### src/rtl/ascii_arb_pkg.sv
// Shared types and default constants for the ASCII write arbiter.
// Latency: none (definitions only).
// Backpressure: none (definitions only).
package ascii_arb_pkg;

    localparam int SCREEN_CELLS = 4800;
    localparam int SCREEN_COLS  = 80;

    typedef enum logic [1:0] {
        IDLE  = 2'd0,
        WRITE = 2'd1,
        GAP   = 2'd2
    } arb_state_t;

    typedef enum logic {
        CPU = 1'b0,
        DBG = 1'b1
    } requester_t;

endpackage

### src/rtl/ascii_write_fifo.sv
// Small synchronous FIFO buffering CPU character writes.
// Latency: a pushed entry is visible at the head (and in count) one cycle after the push.
// Backpressure: full blocks pushes; pop on empty is ignored; push+pop keeps count unchanged.
module ascii_write_fifo #(
    parameter int DEPTH = 4,
    parameter int WIDTH = 45
) (
    input  logic                   clk,
    input  logic                   rst,
    input  logic                   push,
    input  logic [WIDTH-1:0]       push_data,
    input  logic                   pop,
    output logic [WIDTH-1:0]       head,
    output logic [$clog2(DEPTH):0] count,
    output logic                   empty,
    output logic                   full
);

    localparam int PW = $clog2(DEPTH);
    localparam logic [PW:0] FULL_CNT = (PW + 1)'(DEPTH);

    logic [WIDTH-1:0] mem [DEPTH];
    logic [PW-1:0]    wr_ptr;
    logic [PW-1:0]    rd_ptr;
    logic             do_push;
    logic             do_pop;

    assign empty   = (count == '0);
    assign full    = (count == FULL_CNT);
    assign do_push = push && !full;
    assign do_pop  = pop && !empty;
    assign head    = mem[rd_ptr];

    // Pointer and occupancy tracking; pointers wrap naturally since DEPTH is a power of two.
    always_ff @(posedge clk or posedge rst) begin
        if (rst) begin
            wr_ptr <= '0;
            rd_ptr <= '0;
            count  <= '0;
        end else begin
            if (do_push) wr_ptr <= wr_ptr + 1'b1;
            if (do_pop)  rd_ptr <= rd_ptr + 1'b1;
            case ({do_push, do_pop})
                2'b10:   count <= count + 1'b1;
                2'b01:   count <= count - 1'b1;
                default: ;
            endcase
        end
    end

    // Storage array; contents are don't-care until written, so no reset.
    always_ff @(posedge clk) begin
        if (do_push) mem[wr_ptr] <= push_data;
    end

endmodule

### src/rtl/ascii_write_arbiter.sv
// Arbitrates CPU (FIFO-buffered) and debug writes onto the character controller's write port.
// Latency: grant -> write_en for HOLD_CYCLES cycles starting the next cycle, then one gap cycle.
// Backpressure: cpu_ready low when the FIFO is full; dbg_valid is held until a one-cycle dbg_ready.
module ascii_write_arbiter #(
    parameter int ADDR_W       = 13,
    parameter int DATA_W       = 32,
    parameter int FIFO_DEPTH   = 4,
    parameter int HOLD_CYCLES  = 2,
    parameter int SCREEN_CELLS = ascii_arb_pkg::SCREEN_CELLS
) (
    input  logic                          clk,
    input  logic                          rst,
    input  logic                          cpu_valid,
    output logic                          cpu_ready,
    input  logic [ADDR_W-1:0]             cpu_addr,
    input  logic [DATA_W-1:0]             cpu_data,
    input  logic                          dbg_valid,
    output logic                          dbg_ready,
    input  logic [ADDR_W-1:0]             dbg_addr,
    input  logic [DATA_W-1:0]             dbg_data,
    output logic                          ascii_write_en,
    output logic [ADDR_W-1:0]             ascii_write_address,
    output logic [DATA_W-1:0]             ascii_input,
    output logic                          range_error,
    output logic [$clog2(FIFO_DEPTH):0]   fifo_count,
    output logic                          busy
);

    import ascii_arb_pkg::*;

    localparam int HOLD_W = (HOLD_CYCLES > 1) ? $clog2(HOLD_CYCLES) : 1;
    localparam logic [HOLD_W-1:0] HOLD_LAST = HOLD_W'(HOLD_CYCLES - 1);

    arb_state_t               state;
    arb_state_t               state_next;
    requester_t               last_grant;
    logic [HOLD_W-1:0]        hold_cnt;
    logic                     fifo_empty;
    logic                     fifo_full;
    logic [ADDR_W+DATA_W-1:0] fifo_head;
    logic [ADDR_W-1:0]        head_addr;
    logic [DATA_W-1:0]        head_data;
    logic                     grant_cpu;
    logic                     grant_dbg;
    logic                     grant_any;
    logic                     grant_bad;
    logic [ADDR_W-1:0]        grant_addr;
    logic [DATA_W-1:0]        grant_data;

    ascii_write_fifo #(
        .DEPTH (FIFO_DEPTH),
        .WIDTH (ADDR_W + DATA_W)
    ) u_fifo (
        .clk       (clk),
        .rst       (rst),
        .push      (cpu_valid),
        .push_data ({cpu_addr, cpu_data}),
        .pop       (grant_cpu),
        .head      (fifo_head),
        .count     (fifo_count),
        .empty     (fifo_empty),
        .full      (fifo_full)
    );

    assign head_addr = fifo_head[ADDR_W+DATA_W-1:DATA_W];
    assign head_data = fifo_head[DATA_W-1:0];
    assign cpu_ready = !fifo_full;

    // Round-robin arbitration only in IDLE: on a tie the requester not granted last time wins.
    assign grant_cpu  = (state == IDLE) && !fifo_empty && (!dbg_valid || last_grant == DBG);
    assign grant_dbg  = (state == IDLE) && dbg_valid && !grant_cpu;
    assign grant_any  = grant_cpu || grant_dbg;
    assign dbg_ready  = grant_dbg;
    assign grant_addr = grant_cpu ? head_addr : dbg_addr;
    assign grant_data = grant_cpu ? head_data : dbg_data;
    assign grant_bad  = 32'(grant_addr) >= 32'(SCREEN_CELLS);
    assign busy       = (state != IDLE) || !fifo_empty;

    // State register.
    always_ff @(posedge clk or posedge rst) begin
        if (rst) state <= IDLE;
        else     state <= state_next;
    end

    // Next-state: a good grant starts a write; out-of-range grants are swallowed in IDLE.
    always_comb begin
        state_next = state;
        case (state)
            IDLE:    if (grant_any && !grant_bad) state_next = WRITE;
            WRITE:   if (hold_cnt == HOLD_LAST)   state_next = GAP;
            GAP:     state_next = IDLE;
            default: state_next = IDLE;
        endcase
    end

    // Hold counter restarts whenever we are outside WRITE so each write gets the full hold.
    always_ff @(posedge clk or posedge rst) begin
        if (rst)                 hold_cnt <= '0;
        else if (state != WRITE) hold_cnt <= '0;
        else                     hold_cnt <= hold_cnt + 1'b1;
    end

    // Output registers: strobe tracks the WRITE state, address/data latch only on a good grant.
    always_ff @(posedge clk or posedge rst) begin
        if (rst) begin
            last_grant          <= DBG;
            ascii_write_en      <= 1'b0;
            ascii_write_address <= '0;
            ascii_input         <= '0;
            range_error         <= 1'b0;
        end else begin
            ascii_write_en <= (state_next == WRITE);
            if (grant_any) begin
                last_grant <= grant_cpu ? CPU : DBG;
                if (grant_bad) begin
                    range_error <= 1'b1;
                end else begin
                    ascii_write_address <= grant_addr;
                    ascii_input         <= grant_data;
                end
            end
        end
    end

endmodule
### config.mk
export PLATFORM = asap7
export DESIGN_NAME = ascii_write_arbiter
export DESIGN_NICKNAME = d
export VERILOG_FILES = /design/src/rtl/ascii_arb_pkg.sv /design/src/rtl/ascii_write_fifo.sv /design/src/rtl/ascii_write_arbiter.sv
export SDC_FILE = /design/constraint.sdc
export NUM_CORES = 1
export LEC_CHECK = 0
export ABC_AREA = 1
export BUFFER_PORTS_ARGS = -buffer_cell BUFx4_ASAP7_75t_R
export CORE_MARGIN = 2
export CORE_UTILIZATION = 64
export CORNER = TC
export CTS_CLUSTER_DIAMETER = 8
export DETAILED_ROUTE_END_ITERATION = 12
export PLACE_DENSITY = 0.87
export SLEW_MARGIN = 0
export SYNTH_ARGS = -nofsm -noshare
export SYNTH_HDL_FRONTEND = slang
export SYNTH_SLANG_ARGS = --single-unit
export TNS_END_PERCENT = 20
### constraint.sdc
# times in ps, capacitances in fF
create_clock -name clk -period 630 [get_ports clk]
set_input_delay 126 -clock clk [delete_from_list [all_inputs] [get_ports clk]]
set_output_delay 126 -clock clk [all_outputs]
set_load 2 [all_outputs]
==> run metrics, run 1 <==
chip height roughly 20 um; GPL Wtd Cong 0.579; root buffer cell BUFx4; min Tclk post-route 495 ps; Max Slew Vio Count 0; outcome complete, no violations; post-synthesis compound-gate area fraction 0.283; Skew-Pair Late Insertion Delay roughly 100 ps; # setup viols final 0; Post-Syn Area 173 um2; Max Cap Viol 0; sequential element share of the synthesized area 0.429; I/O pins 147; share of cells above drive strength 1 0.221; Top cell by count, worst path OAI21x1; FF+latch area roughly 74 um2; area of the multi-input gates about 85 um2; nets@finish ~1500; critical path required time roughly 700 ps; Yosys reg bits 237; Syn Inst Count around 1300; final worst path period share 0.785; type of origin of the critical path register; Post-CTS Setup Inserts 0; Worst setup EP type register; CTS tree done; Synth Flop Type DFFHQNx1; DP Worst Slack ~110 ps; most frequent cells in the layout AO21x1 (329), DFFHQNx1 (180), NOR2x1 (160); die area 417 um2; cts repair resizes 0; fillers 1326; Core Rows 60; XOR/XNOR Fraction of Synth Area 0.00557; total routing usage reported by global routing 0.0961; post-route ant nets 0; DRT iter0 DRCs ~310; worst-margin pin slew approximately 240 ps; asr flop ratio synth 0.241; area added between synthesis and finish 13.0%; Hold Path Class primary input to asynchronous set/reset pin; htree depth 1; Slowest cell on crit path DFFASRHQNx1; vias in the first global route about 10000; first-pass GRT wire length between 5000 and 6000 um; routed wire length 3370 um; CTS Buf Count 28; Final Skew approximately 7.7 ps; mean post-synth cell area approximately 0.13 um2; Max IR drop VDD 9170 uV; worst path bufs/invs 2; via count approximately 11000; crit-path max cell delay just under 80 ps; Hold Fails Final Rpt 0; core area approximately 270 um2; Pwr per Cell Area approximately 15000 nW/um2; drt wl/cell 2.11 um; Final HPWL DP 2320 um; most common cell after layout, fill and taps aside AO21x1; dominant cells by area after synthesis DFFHQNx1 (30%), AO21x1 (17%), DFFASRHQNx1 (13%); initial core utilization 0.651; RSZ-0062 raised after global routing no; largest net degree at the start of global routing between 90 and 100; TNS Setup 0 ps; CP Class register to register; reg-to-reg slack, setup between 100 and 150 ps; Max Root-Sink Buffers 3; Worst Path Max Fanout 32; DRC 0; combinational family with the most area after synthesis compound AO/OA/AOI/OAI gates; M4 routed WL slightly above 400 um; max_slew headroom 0.260; router iterations before antenna repair 4; Clock Sinks roughly 240; leakage power approximately 150 nW; Die X around 20 um; synth unique cells 28; Fmax between 2 and 2.5 GHz; Synth top area share 0.304; M3 WL around 1500 um; CP arrival between 500 and 600 ps; Final WS setup between 100 and 150 ps; CP Cell Sequence AND3x1 -> NOR2x2 -> BUFx3 -> AOI21x1 -> OAI21x1 -> OAI21x1 -> BUFx6f -> OAI21x1 -> NAND2x2; hold buffers post-CTS 0; M2 WL 1330 um; dominant cell type by area after synthesis DFFHQNx1; Worst path top cell family by delay simple AND/OR/NAND/NOR gates; adder-cell share of the synthesized area 0; PortBufs between 100 and 150; grt ovf 0; Syn. warnings 1; vias per cell a little over 7; clock-pin transition on the worst setup and hold timing paths ~16 ps; # diodes 0; Simple-Gate Fraction of Synth Area 0.206
[layer usage]
metal,GRT usage,share of wire
M2,0.248,0.39
M3,0.175,0.44
M4,0.0234,0.12
M5,0.0260,0.044
M6,0,0
M7,0,0
[power by group]
group	internal (W)	total (W)	leakage, nW	switching, W
clock	0.000217	0.000376	9.97	0.000158
sequential	0.000840	0.000988	50.9	0.000148
combinational	0.000678	0.00156	85.6	0.000884
total	0.00174	0.00293	146	0.00119
[flip-flops by register name, indices dropped and copies added, names as in the netlist]
name / count
ascii_write_address: 13
u_fifo.count: 3
state: 2
hold_cnt: 1
range_error: 1
u_fifo.rd_ptr: 2
last_grant: 1
u_fifo.mem: 180
u_fifo.wr_ptr: 2
ascii_input: 32
[cell families (layout without fill, tap and decap cells)]
| group | count (synthesis) | after routing |
|---|---|---|
| AOI/OAI and AO/OA | 506 | 506 |
| xor gates and xnor gates | 6 | 6 |
| buffers and inverters | 212 | 330 |
| DFF | 237 | 237 |
| other | 1 | 57 |
| and+or+nand+nor | 337 | 337 |
[layout make-up]
class | instances | share of cell area
flip-flops and latches | 237 | 0.380
clock buffers | 50 | 0.0380
inverters | 115 | 0.0264
well taps | 120 | 0.0179
repair buffers | 163 | 0.0861
multi-input cells | 849 | 0.437
clock inverters | 2 | 0.00202
tie cells | 57 | 0.0128
[path summary, 6_finish.rpt]
| check | from | end | depth (start not counted) |
|---|---|---|---|
| hold reg to reg | ascii_write_address[12] | ascii_write_address[12] | 1 |
| max in group asynchronous | rst | u_fifo.rd_ptr[1] | 3 |
| setup / recovery | u_fifo.count[0] | ascii_input[15] | 9 |
| min in group clk | cpu_data[14] | u_fifo.mem[3][14] | 2 |
| setup reg to reg | u_fifo.count[0] | ascii_input[15] | 9 |
| hold / removal | rst | ascii_write_address[1] | 2 |
[synthesized netlist by cell type (2+ instances only)]
cell,n
AO21x1,329
DFFHQNx1,180
NOR2x1,160
INVx1,110
OAI21x1,110
NAND2x1,71
BUFx2,69
DFFASRHQNx1,57
OA21x2,45
NAND2x2,44
NAND3x1,44
BUFx3,20
AOI21x1,19
AND3x1,7
BUFx6f,7
XOR2x2,6
AND2x2,4
INVx2,3
NOR2x2,3
INVx3,2
OR3x1,2
[through the flow]
stage	area (um2)	power [W]	std cells	hold WS, ps	util
3_3_place_gp	187	0.00254	1541	58.5	0.707
4_1_cts	195	0.00293	1593	51.5	0.736
3_5_place_dp	187	0.00256	1541	58.7	0.707
5_1_grt	195	0.00303	1593	49.3	0.736
2_1_floorplan	175	0.00239	1355	56.1	-
6_report	195	0.00293	1593	52.1	0.736
(Power assumes the default switching activity.)
==> run 2: changes to the inputs <==
--- a/config.mk
+++ b/config.mk
@@ -8,11 +8,11 @@
 export ABC_AREA = 1
 export BUFFER_PORTS_ARGS = -buffer_cell BUFx4_ASAP7_75t_R
 export CORE_MARGIN = 2
-export CORE_UTILIZATION = 64
+export CORE_UTILIZATION = 54
 export CORNER = TC
 export CTS_CLUSTER_DIAMETER = 8
 export DETAILED_ROUTE_END_ITERATION = 12
-export PLACE_DENSITY = 0.87
+export PLACE_DENSITY = 0.79
 export SLEW_MARGIN = 0
 export SYNTH_ARGS = -nofsm -noshare
 export SYNTH_HDL_FRONTEND = slang
==> constraint.sdc (replaced) <==
# times in ps, capacitances in fF
create_clock -name clk -period 445 [get_ports clk]
set_input_delay 89 -clock clk [delete_from_list [all_inputs] [get_ports clk]]
set_output_delay 89 -clock clk [all_outputs]
set_load 2 [all_outputs]
==> run 2 against run 1 <==
Worst hold slack worse by 32 ps. Core utilization down 11 points. Power up 42%. Global-route usage down 0.94 points. First-iteration DRC count down 25%. Design area up 0.79%. Sequential power up 41%. Via count about the same. Critical endpoint is now ascii_input[14].
==> run metrics, run 2 (synthesized netlist as in run 1, its figures left out) <==
Top reg by flops u_fifo.mem; Max Slew Vio Count 0; router iterations before antenna repair 4; grt ovf 0; Internal Power 0.00247 W; Pwr per Cell Area between 20000 and 25000 nW/um2; Die X approximately 22 um; core area 313 um2; sw power approximately 0.0017 W; combinational share of power 0.547; clock-pin transition on the worst setup and hold timing paths between 15 and 20 ps; Max Root-Sink Buffers 3; DRC 0; Clock Sinks roughly 240; root buffer cell BUFx4; Worst Path Max Fanout 45; Post-Layout Cell Count 1617; nets@finish around 1600; hold buffers post-CTS 0; M4 routed WL 392 um; die area around 480 um2; Final Skew between 7 and 8 ps; vias in the first global route between 10000 and 15000; outcome complete, no violations; critical path required time around 520 ps; worst-margin pin slew slightly above 200 ps; leakage power 148 nW; I/O pins approximately 150; M2 WL about 1400 um; chip height 21.9 um; Flop pwr share 0.334; Hold Fails Final Rpt 0; final core utilization 0.629; most common cell after layout, fill and taps aside AO21x1; final worst path period share 0.991; most frequent cells in the layout AO21x1 (329), DFFHQNx1 (180), NOR2x1 (160); Worst setup EP type register; # diodes 0; share of cells above drive strength 1 0.227; dpl cell area ~190 um2; Core Rows 65; min Tclk post-route between 400 and 500 ps; htree depth 1; Hold Path Class primary input to register; M3 WL 1560 um; total routing usage reported by global routing 0.0867; Fmax 2.27 GHz; Largest register FFs between 150 and 200; type of origin of the critical path register; Final HPWL DP ~2400 um; Skew-Pair Late Insertion Delay ~100 ps; vias per cell between 7 and 8; initial core utilization 0.552; first-pass GRT wire length between 5000 and 6000 um; worst hold slack a little under 20 ps; Max IR drop VDD between 7000 and 8000 uV; drt wl/cell roughly 2.2 um; DRT iter0 DRCs around 230; Max Cap Viol 0; via count between 10000 and 15000; Clock power frac 0.118; CP Class register to register; area added between synthesis and finish 13.9%; CP arrival between 500 and 600 ps; switch share 0.406; post-route ant nets 0; max_slew headroom 0.361; RSZ-0062 raised after global routing yes; GPL Wtd Cong 0.551; PortBufs between 100 and 150; biggest registers after layout u_fifo.mem: 180 flops, ascii_input: 32 flops, ascii_write_address: 13 flops; CTS Buf Count 28; fillers between 1500 and 2000; post-placement cell count approximately 1600; # setup viols final 0; post-layout instance area roughly 200 um2; CTS tree done; largest net degree at the start of global routing about 90; routed wire length 3540 um
[run 2: cell types whose count changed in the layout (fill, tap and decap cells not counted)]
cell / change
BUFx4f: -4
BUFx4: +1
INVx1: +1
AND2x2: -1
BUFx2: +4
BUFx6f: +3
AND2x4: +1
BUFx3: +9
[run 2: stage by stage]
stage                     total power, W  setup TNS [ps]  worst slack, ps
final                            0.00416               0             4.16
after global routing             0.00431           -13.8            -10.8
after CTS                        0.00416               0             2.95
after detailed placement         0.00367               0             4.14
after global placement           0.00364               0             12.3
after floorplan                  0.00339               0             97.1
[run 2: path summary, 6_finish.rpt]
check / start / to / slack [ps] / cells after the start
worst max-delay path: u_fifo.count[0] / ascii_input[14] / 4 / 8
worst min-delay path: cpu_data[22] / u_fifo.mem[2][22] / 20 / 2
worst max register to register: u_fifo.count[0] / ascii_input[14] / 4 / 8
worst min register to register: ascii_write_address[12] / ascii_write_address[12] / 62 / 1
max in group asynchronous: rst / ascii_input[17] / 313 / 3
min in group asynchronous: rst / ascii_input[2] / 23 / 2
[run 2: layer usage]
metal | vias up | global-route usage | share of wire
M7 | - | 0 | 0
M6 | 0 | 0 | 0
M5 | 2 | 0.0272 | 0.047
M4 | 116 | 0.0256 | 0.11
M3 | 649 | 0.157 | 0.44
M2 | 6182 | 0.216 | 0.40
M1 | 4543 | - | -
[run 2: power groups by stage]
stage          Clock, W  Sequential (W)  Combinational [W]
5_1_grt        0.000517         0.00141            0.00239
3_3_place_gp          0         0.00141            0.00223
6_report       0.000493         0.00139            0.00228
4_1_cts        0.000497         0.00139            0.00227
3_5_place_dp          0         0.00141            0.00226
2_1_floorplan         0         0.00139            0.00199
[run 2: worst max-delay path, cell delays in order (launching register included)]
cell and delay [ps]:
DFFASRHQNx1 64, BUFx3 27, AND3x1 58, NOR2x2 44
BUFx6f 41, NOR2x2 22, BUFx4 79, OAI21x1 30
NAND2x2 19
[run 2: timing repair]
action                                 in CTS  in global routing
setup buffers                               2                  6
endpoints found under the hold margin       0                  0
setup endpoints to repair                   1                 31
pin swaps                                   1                  1
gates resized for setup                     1                  2
gates cloned                                0                  0
[run 2: cell type report]
type / count / area [um2] / area share
Clock buffer: 47 / 6.63 / 0.0337
Timing Repair Buffer: 179 / 18.7 / 0.0952
Multi-Input combinational cell: 849 / 85.4 / 0.434
Tap cell: 130 / 3.79 / 0.0193
Inverter: 115 / 5.16 / 0.0262
Tie cell: 57 / 2.49 / 0.0127
Sequential cell: 237 / 74.1 / 0.377
Clock inverter: 3 / 0.437 / 0.00222
==> run 3: changes to the inputs <==
--- a/config.mk
+++ b/config.mk
@@ -8,11 +8,12 @@
 export ABC_AREA = 1
 export BUFFER_PORTS_ARGS = -buffer_cell BUFx4_ASAP7_75t_R
 export CORE_MARGIN = 2
-export CORE_UTILIZATION = 54
+export CORE_UTILIZATION = 59
 export CORNER = TC
 export CTS_CLUSTER_DIAMETER = 8
 export DETAILED_ROUTE_END_ITERATION = 12
-export PLACE_DENSITY = 0.79
+export MAX_ROUTING_LAYER = M5
+export PLACE_DENSITY = 0.82
 export SLEW_MARGIN = 0
 export SYNTH_ARGS = -nofsm -noshare
 export SYNTH_HDL_FRONTEND = slang
==> constraint.sdc (replaced) <==
# times in ps, capacitances in fF
create_clock -name clk -period 500 [get_ports clk]
set_input_delay 100 -clock clk [delete_from_list [all_inputs] [get_ports clk]]
set_output_delay 100 -clock clk [all_outputs]
set_load 2 [all_outputs]
==> run 3 against run 2 <==
Clock skew is 1.7 ps higher. Sequential cell count stayed put. Global-route usage is 3.2 points higher. Critical path type is now register to primary output.
==> run metrics, run 3 (synthesized netlist as in run 1, its figures left out) <==
routed wire length 3460 um; PortBufs about 150; min Tclk post-route around 460 ps; Top reg by flops u_fifo.mem; Pwr per Cell Area about 19000 nW/um2; Worst path top cell family by delay simple AND/OR/NAND/NOR gates; Max Root-Sink Buffers 3; max_slew headroom 0.345; total power about 0.0037 W; type of origin of the critical path register; GPL Wtd Cong 0.595; most frequent cells in the layout AO21x1 (329), DFFHQNx1 (180), NOR2x1 (160); first-pass GRT wire length about 5400 um; Final HPWL DP between 2000 and 2500 um; die area between 400 and 500 um2; CP arrival roughly 360 ps; drt wl/cell approximately 2.2 um; Max IR drop VDD roughly 8000 uV; TNS Setup 0 ps; Slowest cell on crit path DFFASRHQNx1; DRC 0; # setup viols final 0; FF+latch area ~74 um2; Max Cap Viol 0; Skew-Pair Late Insertion Delay about 100 ps; fillers 1483; I/O pins 147; combinational share of power 0.539; final worst path period share 0.926; # diodes 0; Largest register FFs between 150 and 200; initial core utilization 0.606; biggest registers after layout u_fifo.mem: 180 flops, ascii_input: 32 flops, ascii_write_address: 13 flops; CTS tree done; Max Slew Vio Count 0; most common cell after layout, fill and taps aside AO21x1; cts repair resizes 0; CTS Buf Count 28; via count ~11000; area of the multi-input gates between 80 and 90 um2; root buffer cell BUFx4; Flop pwr share 0.338; htree depth 1; critical path required time roughly 400 ps; Internal Power roughly 0.0022 W; vias per cell just over 7; DRT iter0 DRCs 228; Final Skew 9.66 ps; CP Cell Sequence NAND2x2 -> AOI21x1 -> NAND2x2 -> AND2x2 -> BUFx4; switch share 0.407; Worst setup EP type primary output; chip height 21.1 um; sw power ~0.0015 W; crit-path max cell delay approximately 76 ps; Clock Sinks 237; post-route ant nets 0; vias in the first global route about 10000; leakage power approximately 150 nW; worst-margin pin slew around 210 ps; largest net degree at the start of global routing between 70 and 80; outcome complete, no violations; Die X between 20 and 25 um; hold buffers post-CTS 0; total routing usage reported by global routing 0.119; Hold Fails Final Rpt 0; clock-pin transition on the worst setup and hold timing paths between 15 and 20 ps; worst path bufs/invs 1; core area ~280 um2; nets@finish between 1500 and 2000; RSZ-0062 raised after global routing no; Fmax roughly 2.2 GHz; Top cell by count, worst path NAND2x2; Clock power frac 0.122; share of cells above drive strength 1 0.221; Worst Path Max Fanout 20; Core Rows slightly above 60; Hold Path Class primary input to register; area added between synthesis and finish 13.1%; CP Class register to primary output; grt ovf 0; router iterations before antenna repair 6; Post-CTS Setup Inserts 0; final core utilization 0.686
run 3: cell types whose count changed in the layout (fill, tap and decap cells not counted), moves of 2 or more:
cell and change:
BUFx2 +4, BUFx3 -7, BUFx4f -2, BUFx6f -2
run 3: metal layers:
| layer | wire length (um) | global-route usage | vias up |
|---|---|---|---|
| M1 | - | - | 4522 |
| M2 | 1430 | 0.233 | 6093 |
| M3 | 1450 | 0.158 | 662 |
| M4 | 378 | 0.0291 | 109 |
| M5 | 187 | 0.0297 | 0 |
| M6 | 0 | - | 0 |
| M7 | 0 | - | - |
run 3: through the flow:
stage	instance area, um2	instances	hold slack (ps)	setup WS (ps)
3_3_place_gp	188	1550	62.3	62.6
3_5_place_dp	188	1550	62.1	50.2
2_1_floorplan	175	1355	56.1	141
6_report	195	1601	28.8	36.8
5_1_grt	195	1601	21.6	19.5
4_1_cts	195	1601	25.5	33.2
run 3: area by class of cell:
cell class	count	area share
tap	124	0.0185
clock buffer	49	0.0356
clock inverter	2	0.000448
inverter	115	0.0264
timing repair buffer	168	0.0898
tie	57	0.0128
sequential	237	0.380
multi-input combinational	849	0.437
run 3: worst paths after layout:
check | from | to | slack (ps) | cells past startpoint
max | state[1] | dbg_ready | 37 | 5
min | cpu_data[17] | u_fifo.mem[2][17] | 29 | 2
max reg2reg | u_fifo.count[0] | ascii_input[23] | 51 | 6
min reg2reg | ascii_write_address[12] | ascii_write_address[12] | 61 | 1
max in group asynchronous | rst | ascii_input[14] | 341 | 3
min in group asynchronous | rst | ascii_input[25] | 50 | 2
run 3: power groups by stage:
stage / clock [W] / combinational [W] / sequential, W
global placement: 0 / 0.00196 / 0.00125
global route: 0.000469 / 0.00208 / 0.00126
floorplan: 0 / 0.00177 / 0.00124
CTS: 0.000451 / 0.00198 / 0.00124
detailed placement: 0 / 0.00198 / 0.00126
finish: 0.000448 / 0.00198 / 0.00124
